**src/rtl/ccn_send_arbiter_pkg.sv**
```systemverilog
// Shared CCN constants, send-FSM state encoding and the send word payload.
// Imported by the send arbiter and its round-robin picker.
package ccn_send_arbiter_pkg;

  localparam int unsigned CCN_NUM_FPUS = 16;
  localparam int unsigned CCN_FPU_ID_W = 4;
  localparam int unsigned CCN_CHAN_W   = 8;
  localparam int unsigned CCN_MSG_W    = 32;
  localparam int unsigned CCN_CNT_W    = 16;

  typedef enum logic {
    CCN_ST_IDLE = 1'b0,
    CCN_ST_BUSY = 1'b1
  } ccn_send_state_e;

  typedef struct packed {
    logic [CCN_CHAN_W-1:0] channel_id;
    logic [CCN_MSG_W-1:0]  message;
  } ccn_word_t;

  // Saturating increment for the debug counters.
  function automatic logic [CCN_CNT_W-1:0] ccn_sat_inc(input logic [CCN_CNT_W-1:0] v);
    return (&v) ? v : v + CCN_CNT_W'(1);
  endfunction

endpackage

```
**src/rtl/ccn_rr_picker.sv**
```systemverilog
// Round-robin priority search: first eligible index strictly after last_grant,
// wrapping modulo NUM_FPUS. Purely combinational.
module ccn_rr_picker
  import ccn_send_arbiter_pkg::*;
#(
  parameter int unsigned NUM_FPUS = CCN_NUM_FPUS
) (
  input  logic [NUM_FPUS-1:0]     eligible,
  input  logic [CCN_FPU_ID_W-1:0] last_grant,
  output logic                    any,
  output logic [CCN_FPU_ID_W-1:0] winner
);

  logic [CCN_FPU_ID_W-1:0] idx;

  always_comb begin
    any    = 1'b0;
    winner = '0;
    idx    = '0;
    for (int unsigned k = 1; k <= NUM_FPUS; k++) begin
      idx = CCN_FPU_ID_W'((32'(last_grant) + k) % NUM_FPUS);
      if (!any && eligible[idx]) begin
        any    = 1'b1;
        winner = idx;
      end
    end
  end

endmodule

```
**src/rtl/ccn_send_arbiter.sv**
```systemverilog
// Arbitrates NUM_FPUS send requesters round-robin onto the single CCN send port,
// holding one registered word and sustaining one word per cycle when ready.
module ccn_send_arbiter
  import ccn_send_arbiter_pkg::*;
#(
  parameter int unsigned NUM_FPUS = CCN_NUM_FPUS
) (
  input  logic                           clk,
  input  logic                           reset,
  input  logic [NUM_FPUS-1:0]            fpu_enable,
  input  logic [NUM_FPUS-1:0]            req_valid,
  input  logic [NUM_FPUS*CCN_CHAN_W-1:0] req_channel_id,
  input  logic [NUM_FPUS*CCN_MSG_W-1:0]  req_message,
  output logic [NUM_FPUS-1:0]            req_ready,
  output logic [CCN_CHAN_W-1:0]          ccn_channel_id,
  output logic [CCN_MSG_W-1:0]           ccn_message,
  output logic                           ccn_send_valid,
  input  logic                           ccn_send_ready,
  output logic [CCN_FPU_ID_W-1:0]        grant_fpu_id,
  output logic [CCN_CNT_W-1:0]           debug_grant_count,
  output logic [CCN_CNT_W-1:0]           debug_stall_count
);

  localparam int unsigned IDW = CCN_FPU_ID_W;

  ccn_send_state_e      state_q, state_d;
  ccn_word_t            word_q, word_d;
  logic [IDW-1:0]       grant_q, grant_d;
  logic [IDW-1:0]       last_q, last_d;
  logic [CCN_CNT_W-1:0] gcnt_q, gcnt_d;
  logic [CCN_CNT_W-1:0] scnt_q, scnt_d;

  logic [NUM_FPUS-1:0]  eligible_c;
  logic                 any_c;
  logic [IDW-1:0]       winner_c;
  logic                 window_c;
  logic                 accept_c;
  ccn_word_t            winner_word_c;

  assign eligible_c = req_valid & fpu_enable;

  ccn_rr_picker #(
    .NUM_FPUS (NUM_FPUS)
  ) u_picker (
    .eligible   (eligible_c),
    .last_grant (last_q),
    .any        (any_c),
    .winner     (winner_c)
  );

  // A new word can be taken when nothing is held or the held word leaves this cycle.
  assign window_c  = (state_q == CCN_ST_IDLE) || ccn_send_ready;
  assign accept_c  = window_c && any_c;
  assign req_ready = (accept_c && !reset) ? (NUM_FPUS'(1) << winner_c) : '0;

  always_comb begin
    winner_word_c.channel_id = req_channel_id[32'(winner_c)*CCN_CHAN_W +: CCN_CHAN_W];
    winner_word_c.message    = req_message[32'(winner_c)*CCN_MSG_W +: CCN_MSG_W];
  end

  always_comb begin
    state_d = state_q;
    word_d  = word_q;
    grant_d = grant_q;
    last_d  = last_q;
    gcnt_d  = gcnt_q;
    scnt_d  = scnt_q;
    if (accept_c) begin
      state_d = CCN_ST_BUSY;
      word_d  = winner_word_c;
      grant_d = winner_c;
      last_d  = winner_c;
      gcnt_d  = ccn_sat_inc(gcnt_q);
    end else if ((state_q == CCN_ST_BUSY) && ccn_send_ready) begin
      state_d = CCN_ST_IDLE;
    end
    if ((state_q == CCN_ST_BUSY) && !ccn_send_ready) begin
      scnt_d = ccn_sat_inc(scnt_q);
    end
  end

  always_ff @(posedge clk or posedge reset) begin
    if (reset) begin
      state_q <= CCN_ST_IDLE;
      word_q  <= '0;
      grant_q <= '0;
      last_q  <= IDW'(NUM_FPUS - 1);
      gcnt_q  <= '0;
      scnt_q  <= '0;
    end else begin
      state_q <= state_d;
      word_q  <= word_d;
      grant_q <= grant_d;
      last_q  <= last_d;
      gcnt_q  <= gcnt_d;
      scnt_q  <= scnt_d;
    end
  end

  assign ccn_send_valid    = (state_q == CCN_ST_BUSY);
  assign ccn_channel_id    = word_q.channel_id;
  assign ccn_message       = word_q.message;
  assign grant_fpu_id      = grant_q;
  assign debug_grant_count = gcnt_q;
  assign debug_stall_count = scnt_q;

endmodule

```
**config.mk**
```make
export PLATFORM = ihp-sg13g2
export DESIGN_NAME = ccn_send_arbiter
export DESIGN_NICKNAME = d
export VERILOG_FILES = /design/src/rtl/ccn_send_arbiter_pkg.sv /design/src/rtl/ccn_rr_picker.sv /design/src/rtl/ccn_send_arbiter.sv
export SDC_FILE = /design/constraint.sdc
export NUM_CORES = 1
export LEC_CHECK = 0
export ABC_AREA = 1
export ABC_CLOCK_PERIOD_IN_PS = 6090
export CAP_MARGIN = 20
export CORE_AREA = 20 20 244 247
export DETAILED_ROUTE_END_ITERATION = 7
export DIE_AREA = 0 0 264 267
export DONT_BUFFER_PORTS = 1
export HOLD_SLACK_MARGIN = 0.05
export SYNTH_ARGS = -nofsm -noshare
export SYNTH_HDL_FRONTEND = slang
export SYNTH_SLANG_ARGS = --single-unit
```
**constraint.sdc**
```tcl
create_clock -name clk -period 6.09 [get_ports clk]
set_input_delay 0.609 -clock clk [delete_from_list [all_inputs] [get_ports clk]]
set_output_delay 0.609 -clock clk [all_outputs]
set_load 0.05 [all_outputs]
```
==> metrics.md, run 1 <==
| Metric | Value |
|---|---|
| Status | finished with violations |
| Failing checks | fanout limit |
| I/O pin total | 768 |
| Post-synth top cells | 641 x nand2_1, 302 x nand3_1, 251 x nor2b_1 |
| Die ar. | 70500 µm² |
| Final Hold Fails | 0 |
| Std cell rows | 59 |
| TritonCTS buffer count | 17 |
| Drt wl/cell | 43.3 µm |
| Main flop type after synthesis | dfrbpq_1 |
| Slowest cell on crit path | nor3_1 |
| Layout area overhead | -0.790% |
| GR Overflow Total | 0 |
| Synth Instances | 1964 |
| Initial core utilization | 41.9% |
| Post-CTS Setup Inserts | 0 |
| Setup CP Type | reg2out |
| Antenna viol nets, final | 0 |
| CP cell instances | buf_1 -> buf_1 -> inv_4 -> buf_1 -> nand3_1 -> nand2_1 -> nand2_1 -> nand3_1 -> nand3_1 -> nand2_2 -> nor2_2 -> nand3_1 -> nor3_2 -> nand3_1 -> nor3_2 -> nand3_1 -> nor3_2 -> nand3_1 -> nand2_2 -> nor2b_1 -> nor2b_2 -> nand2_2 -> buf_1 -> nor3_1 |
| CTS tree | done |
| Arrival @ worst endpoint | 4150 ps |
| RSZ-0062 raised after global routing | no |
| Crit-path leading delay family | simple AND/OR/NAND/NOR gates |
| Netlist cell types | 32 |
| Hold buffers post-CTS | 0 |
| Hold crit path type | reg2reg |
| # Taps | 0 |
| Slowest stage delay, CP | 590 ps |
| Seq cells post-synth | 81 |
| Least-Margin Pin Slew | 801 ps |
| Largest net degree at the start of global routing | 17 |
| Startpoint Class | register |
| # setup viols final | 0 |
| Starting DRT DRC Count | 1113 |
| Htree depth | 4 |
| Slew margin rel. | 68.0% |
| Via density | 6.96 |
| Syn_nets | 2639 |
| CP required | 5480 ps |
| # diodes | 0 |
| Fin nets | 2713 |
| Synth top area share | 22.3% |
| Period utilization | 78.1% |
| Clock Tree Buf Depth | 2 |
| Seq/Total Area, Yosys | 19.0% |
| Total Routing Usage GR | 15.9% |
| Post_cts resized | 0 |
| Drt drc | 0 |
| Clock slew at reported path FFs | 30 ps |
| Crit-path max FO | 8 |
| Die Y-Extent | 267 µm |
| Slew Viols, Final | 0 |
| Chip width | 264 µm |
| Final setup TNS | 0 ps |
| Later-pin clock latency in the skew report | 300 ps |
| Worst path buffer plus inverter count | 5 |
| Area leader, netlist | nand2_1 |
| Most common cell in the netlist | nand2_1 |
| Max-fanout violation count | 1 |
| Yosys warnings | 1 |
| Clk_skew | 9.19 ps |
| Final HPWL DP | 79000 µm |
| Iteration count of the initial detailed-routing pass | 7 |
| PortBufs | 0 |
| Final wirelength | 88800 µm |
| Crit path capture type | primary output |
| Syn_area_per_cell | 10.6 µm² |
| Max-cap violation count | 0 |
| Post-Syn Area | 20900 µm² |
| Number of global-route vias before repair | 13561 |
| Initial antenna violation count | 0 |
| Vias | 14277 |
| Share of layout cells above drive strength 1 | 2.83% |
| First-pass GRT wire length | 121000 µm |
| Most used cell, CP | nand3_1 |
| Root buffer cell | buf_8 |
| Final min period | 4760 ps |
| Gp weighted congestion | 0.749 |
| Largest cells by area after synthesis | nand2_1 22%, dfrbpq_1 19%, nand3_1 13% |
| Fmax | 210 MHz |
| Clk sinks | 81 |
| Core Region | 49900 µm² |
-- flip-flops by register name, summed over array words and instances (netlist names) --
register and cells:
debug_grant_count 16, ccn_channel_id 8, ccn_message 32, debug_stall_count 16
grant_fpu_id 4, ccn_send_valid 1, last_q 4
-- metal layers --
layer	wire [µm]	up-vias	GRT usage, %
Metal2	39600	6781	36.5
Metal1	-	6547	-
Metal3	42300	916	27.3
Metal5	236	-	0
Metal4	6680	33	0.624
-- worst paths after layout --
check | cells past startpoint | from | end | slack, ps
worst max-delay path | 24 | last_q[0] | req_ready[1] | 1330
max in group asynchronous | 5 | reset | ccn_message[7] | 4480
min in group asynchronous | 1 | reset | debug_stall_count[7] | 610
worst min-delay path | 1 | debug_grant_count[4] | debug_grant_count[4] | 450
worst max register to register | 32 | last_q[0] | ccn_message[25] | 1510
worst min register to register | 1 | debug_grant_count[4] | debug_grant_count[4] | 450
-- cells in the final DEF (no fill, tap or decap) --
cell type  count
dfrbpq_1      81
inv_1         86
o21ai_1       22
a21oi_2        1
inv_4          3
xnor2_1       28
buf_1        193
nand4_1        9
nand2_1      641
and2_1         4
inv_2          4
a21o_1         8
buf_4          1
xor2_1         3
nor2b_2        1
buf_16        16
buf_2          4
nor2b_1      251
nor4_1         1
nor3_2         5
nand3_1      302
nand2b_2       1
nand2_2       11
nor2_1       131
nor2_2        10
a21oi_1      171
buf_8          1
a22oi_1       17
and3_1         4
nand3b_1       4
nand2b_1       9
nor3_1        28
-- area by class of cell --
| type | count | area, µm² |
|---|---|---|
| fillers | 3347 | 29100 |
| flip-flops and latches | 81 | 3970 |
| multi-input cells | 1662 | 14000 |
| repair buffers | 198 | 1450 |
| clock inverters | 15 | 81.6 |
| inverters | 78 | 448 |
| clock buffers | 17 | 749 |
-- cells by family (layout without fill, tap and decap cells) --
| group | after synthesis | after routing | share of synthesized area (%) |
|---|---|---|---|
| simple gates | 1412 | 1412 | 55.2 |
| buf+inv | 221 | 308 | 13.9 |
| compound gates | 219 | 219 | 9.81 |
| flops | 81 | 81 | 19.0 |
| xor+xnor | 31 | 31 | 2.15 |
-- per-stage QoR --
stage | hold slack, ps | utilization, % | worst slack, ps | area (µm²) | cells
global placement | 436 | 39.9 | 1630 | 19900 | 2019
global route | 470 | 41.6 | 907 | 20700 | 2051
finish | 445 | 41.6 | 1330 | 20700 | 2051
detailed placement | 441 | 39.9 | 1570 | 19900 | 2019
floorplan | 384 | - | 2580 | 20900 | 1964
CTS | 450 | 41.6 | 1320 | 20700 | 2051
Power of run 1 is left out: the tool's default activity adds up to more than one toggle a clock period on the data nets, which glitch-free logic cannot reach.
==> run 2: changes to the inputs <==
ABC_AREA = 0   (was 1)
ABC_CLOCK_PERIOD_IN_PS = 4700   (was 6090)
CORE_AREA = 20 20 240 243   (was 20 20 244 247)
DIE_AREA = 0 0 260 263   (was 0 0 264 267)
clock period = 4.7 ns   (was 6.09 ns; I/O delays follow)
==> metrics.md, run 2 <==
| Metric | Value |
|---|---|
| Post-synthesis simple-gate area fraction | 23.1% |
| Clk sinks | 81 |
| Leading cell types in the layout, fill and taps excluded | 148 x buf_1, 146 x mux2_1, 138 x nor2_1, 137 x mux4_1, 134 x nand2_1 |
| Fin nets | 1979 |
| Final wirelength | 80600 µm |
| Post-synthesis mux area share | 37.0% |
| Seq/Total Area, Yosys | 18.7% |
| Number of global-route vias before repair | 11209 |
| Final min period | 4300 ps |
| Hold buffers post-CTS | 0 |
| # diodes | 0 |
| Post-synthesis xor/xnor area fraction | 2.39% |
| Slew margin rel. | 80.1% |
| CP required | 4230 ps |
| Fillers | 2890 |
| Later-pin clock latency in the skew report | 300 ps |
| Root buffer cell | buf_8 |
| Main flop type after synthesis | dfrbpq_1 |
| Crit-path max FO | 8 |
| # Taps | 0 |
| Syn_area_per_cell | 16.6 µm² |
| TritonCTS buffer count | 17 |
| Placed cell areas | 20400 µm² |
| Slowest stage delay, CP | 290 ps |
| Most used cell, CP | buf_1 |
| Clock slew at reported path FFs | 30 ps |
| Layout area overhead | -0.171% |
| Failing checks | fanout limit |
| Drt drc | 0 |
| Clock Tree Buf Depth | 2 |
| Design area | 21200 µm² |
| PortBufs | 0 |
| Initial core utilization | 44.1% |
| Setup CP Type | reg2out |
| Via density | 8.60 |
| Pre-CTS WS | 595 ps |
| Seq cells post-synth | 81 |
| Gp weighted congestion | 0.837 |
| Crit-path leading delay family | simple AND/OR/NAND/NOR gates |
| Largest cells by area after synthesis | mux4_1 25%, dfrbpq_1 19%, mux2_1 12% |
| Max-cap violation count | 0 |
| Total Routing Usage GR | 14.7% |
| Worst path buffer plus inverter count | 8 |
| WHS Path Cells | 1 |
| CTS tree | done |
| RSZ-0062 raised after global routing | no |
| Arrival @ worst endpoint | 3830 ps |
| Hold wc startpoint | last_q[1] |
| # setup viols final | 0 |
| Clk_skew | 14.6 ps |
| Synth top area share | 24.5% |
| Die ar. | 68400 µm² |
| Register area | 3970 µm² |
| Hold EP | last_q[1] |
| Final Hold Fails | 0 |
| Post-CTS Setup Inserts | 0 |
| Netlist cell types | 39 |
| Fmax | 232 MHz |
| Chip width | 260 µm |
| Starting DRT DRC Count | 979 |
| R2r endpoint | ccn_channel_id[3] |
| Area leader, netlist | mux4_1 |
| Vias | 11326 |
| Metal3 WL | 35300 µm |
| Synth Instances | 1280 |
| Startpoint Class | register |
| Iteration count of the initial detailed-routing pass | 5 |
| Drt wl/cell | 61.2 µm |
| Die Y-Extent | 263 µm |
| Std cell rows | 58 |
| Main combinational cell family by area after synthesis | multiplexers |
| Most common cell in the netlist | mux2_1 |
| Routed Metal4 length | 6260 µm |
| Yosys warnings | 1 |
| Least-Margin Pin Slew | 500 ps |
| Post-synth top cells | 146 x mux2_1, 138 x nor2_1, 137 x mux4_1 |
| First-pass GRT wire length | 108000 µm |
| Antenna viol nets, final | 0 |
| Final setup TNS | 0 ps |
| Initial antenna violation count | 3 |
| Max reg flops | 32 |
| Largest net degree at the start of global routing | 17 |
| Compound-Gate Fraction of Synth Area | 7.84% |
| Hold crit path type | reg2reg |
| Post_cts resized | 0 |
| Status | finished with violations |
| Syn_nets | 1955 |
| Footprint of the multi-input gates | 15000 µm² |
| Crit path capture type | primary output |
| DRT Metal2 WL | 38900 µm |
| Post-Syn Area | 21300 µm² |
| Max-fanout violation count | 1 |
| GR Overflow Total | 0 |
| Final HPWL DP | 72000 µm |
| Commonest non-fill, non-tap cell in the layout | buf_1 |
| Final worst slack | 399 ps |
| Period utilization | 91.5% |
| R2R cell count | 22 |
| Core Region | 48200 µm² |
| Htree depth | 4 |
| Crit Reg-Reg Startpoint | last_q[1] |
| Slew Viols, Final | 0 |
| CP cell instances | buf_1 -> o21ai_1 -> buf_1 -> buf_1 -> and4_1 -> or4_1 -> nand3_1 -> nor4_2 -> and4_2 -> buf_1 -> a221oi_1 -> or2_1 -> a22oi_1 -> buf_8 -> buf_2 -> buf_1 -> nand2_1 -> nor2_1 -> buf_1 |
| I/O pin total | 768 |
| R2R setup slack | 470 ps |
| Share of layout cells above drive strength 1 | 4.10% |
| Slowest cell on crit path | nor4_2 |
-- run 2: changes by cell type after synthesis, sizes merged, moves of 55 or more --
cell,previous run,this run
nand2,652,134
nor2b,252,8
nand3,302,67
a21oi,172,12
mux2,0,146
mux4,0,137
inv,78,12
o21ai,22,77
-- run 2: worst max-delay path by stage --
stage	depth (start not counted)	start	to
2_1_floorplan	17	fpu_enable[15]	req_ready[12]
3_3_place_gp	22	last_q[1]	ccn_message[1]
3_5_place_dp	22	last_q[1]	ccn_message[28]
4_1_cts	19	last_q[1]	req_ready[2]
5_1_grt	19	last_q[1]	req_ready[2]
6_report	19	last_q[1]	req_ready[2]
-- run 2: metal layers --
metal   global-route usage (%)  part of all wire, %  vias up
Metal3                    23.2                   44      707
Metal5                       0                 0.21        -
Metal2                    35.4                   48     5576
Metal1                       -                    -     5021
Metal4                    1.84                  7.8       22
-- run 2: per-stage QoR --
| step | hold slack [ps] | instances | utilization [%] |
|---|---|---|---|
| after global routing | 416 | 1317 | 44.0 |
| after detailed placement | 383 | 1285 | 42.3 |
| after global placement | 379 | 1285 | 42.3 |
| after CTS | 391 | 1317 | 44.0 |
| final | 394 | 1317 | 44.0 |
| after floorplan | 407 | 1280 | - |
-- run 2: cell families (layout without fill, tap and decap cells) --
kind of cell / after synthesis / count (layout)
buf+inv: 176 / 213
xor+xnor: 35 / 35
mux: 283 / 283
flops: 81 / 81
compound gates: 158 / 158
simple gates: 547 / 547
-- run 2: cell type report --
cell class,instances,area share [%]
clock inverter,15,0.385
timing repair buffer,169,6.58
multi-input combinational,1023,70.5
sequential,81,18.7
inverter,12,0.325
clock buffer,17,3.53
Power of run 2 is left out for the same reason.
==> run 3: changes to the inputs <==
PLACE_DENSITY = 0.67   (was default)
==> metrics.md, run 3 (same netlist as run 2, synthesis figures left out) <==
| Metric | Value |
|---|---|
| CP required | 4230 ps |
| Chip width | 260 µm |
| GR Overflow Total | 0 |
| Layout area overhead | 0.341% |
| Later-pin clock latency in the skew report | 300 ps |
| R2R setup slack | 680 ps |
| Final setup TNS | 0 ps |
| # setup viols final | 0 |
| Starting DRT DRC Count | 1068 |
| CP cell instances | buf_1 -> buf_1 -> buf_1 -> nand3b_1 -> and4_1 -> or4_1 -> nand3_1 -> nor4_2 -> and4_2 -> buf_1 -> o21ai_1 -> nand3_1 -> nor2b_1 -> inv_1 -> nor4_1 -> buf_2 |
| Placed cell count | 1291 |
| Most used cell, CP | buf_1 |
| Final wirelength | 81500 µm |
| Post-CTS Setup Inserts | 0 |
| Max-cap violation count | 0 |
| Final std cells w/o fill | 1323 |
| First-pass GRT wire length | 109000 µm |
| Startpoint Class | register |
| Total Routing Usage GR | 14.9% |
| Share of layout cells above drive strength 1 | 4.91% |
| PortBufs | 0 |
| Final HPWL DP | 72800 µm |
| Fin nets | 1985 |
| Hold crit path type | in2reg |
| Core Region | 48200 µm² |
| Max-fanout violation count | 1 |
| Hold wc startpoint | ccn_send_ready |
| Largest net degree at the start of global routing | 17 |
| Slowest cell on crit path | nor2b_1 |
| Root buffer cell | buf_8 |
| Crit-path leading delay family | simple AND/OR/NAND/NOR gates |
| Slew Viols, Final | 0 |
| Die Y-Extent | 263 µm |
| R2R cell count | 21 |
| Gp weighted congestion | 0.827 |
| Clock slew at reported path FFs | 30 ps |
| Iteration count of the initial detailed-routing pass | 5 |
| Clk sinks | 81 |
| Initial core utilization | 44.1% |
| Max reg flops | 32 |
| Crit Reg-Reg Startpoint | last_q[0] |
| Placed cell areas | 20500 µm² |
| Clock Tree Buf Depth | 2 |
| Initial antenna violation count | 4 |
| Vias | 11487 |
| Die ar. | 68400 µm² |
| Antenna viol nets, final | 0 |
| Clk_skew | 9.27 ps |
| Hold EP | ccn_send_valid |
| Failing checks | fanout limit |
| Commonest non-fill, non-tap cell in the layout | mux2_1 |
| Crit path capture type | primary output |
| Design area | 21300 µm² |
| Arrival @ worst endpoint | 3760 ps |
| Worst path buffer plus inverter count | 6 |
| Std cell rows | 58 |
| RSZ-0062 raised after global routing | no |
| # Taps | 0 |
| Hold buffers post-CTS | 0 |
| Drt drc | 0 |
| WHS Path Cells | 2 |
| TritonCTS buffer count | 17 |
| Slowest stage delay, CP | 410 ps |
| Drt wl/cell | 61.6 µm |
| # diodes | 0 |
| Crit-path max FO | 8 |
| Least-Margin Pin Slew | 706 ps |
| Via density | 8.68 |
| Post_cts resized | 0 |
| Status | finished with violations |
| Final Hold Fails | 0 |
| Number of global-route vias before repair | 11362 |
| Fmax | 237 MHz |
| Slew margin rel. | 71.8% |
| CTS tree | done |
| Period utilization | 90.0% |
| R2r endpoint | ccn_message[21] |
| I/O pin total | 768 |
| Leading cell types in the layout, fill and taps excluded | 146 x mux2_1, 143 x buf_1, 138 x nor2_1, 137 x mux4_1, 134 x nand2_1 |
| Final min period | 4230 ps |
| Htree depth | 4 |
| Setup CP Type | reg2out |
run 3: changes by cell type in the layout (fill, tap and decap cells not counted):
cell | before | now
buf_1 | 148 | 143
buf_2 | 10 | 16
buf_4 | 3 | 6
buf_8 | 9 | 11
run 3: cell type report:
type,instances,area [µm²]
Fill cell,2871,26900
Multi-Input combinational cell,1023,15000
Sequential cell,81,3970
Timing Repair Buffer,175,1510
Clock buffer,17,749
Clock inverter,15,81.6
Inverter,12,68.9
run 3: worst max-delay path by stage:
| stage | start | endpoint | slack [ps] | cells after the start |
|---|---|---|---|---|
| after floorplan | fpu_enable[15] | req_ready[12] | 1270 | 17 |
| after global placement | last_q[0] | ccn_channel_id[0] | 860 | 21 |
| after detailed placement | last_q[0] | ccn_channel_id[0] | 740 | 20 |
| after CTS | last_q[0] | req_ready[8] | 530 | 15 |
| after global routing | last_q[0] | req_ready[11] | 160 | 16 |
| final | last_q[0] | req_ready[8] | 470 | 16 |
run 3: worst reg2reg max path: stages, from the launching register on:
cell and delay [ps]:
dfrbpq_1 250, buf_1 180, buf_1 200, buf_1 190
nand3b_1 120, and4_1 170, or4_1 120, nand3_1 260
nor4_2 290, and4_2 280, buf_1 170, a21o_1 150
nor2_1 50, a22oi_1 130, buf_1 160, buf_2 240
buf_1 310, buf_1 220, mux4_1 170, nor2_1 70
nor3_1 50, or3_1 130
run 3: per-layer routing:
metal   GRT usage, %  routed length (µm)  part of all wire (%)  up-vias
Metal3          23.4               35600                    44      729
Metal1             -                   -                     -     5039
Metal2          35.7               39500                    48     5696
Metal4          1.84                5980                   7.3       23
Metal5         0.251                 447                  0.55        -
run 3: stage by stage:
step	util [%]	worst slack, ps	hold slack [ps]
global placement	42.5	857	431
global route	44.3	161	410
floorplan	-	1270	407
CTS	44.3	527	398
finish	44.3	472	402
detailed placement	42.5	744	435
Power of run 3 is left out for the same reason.
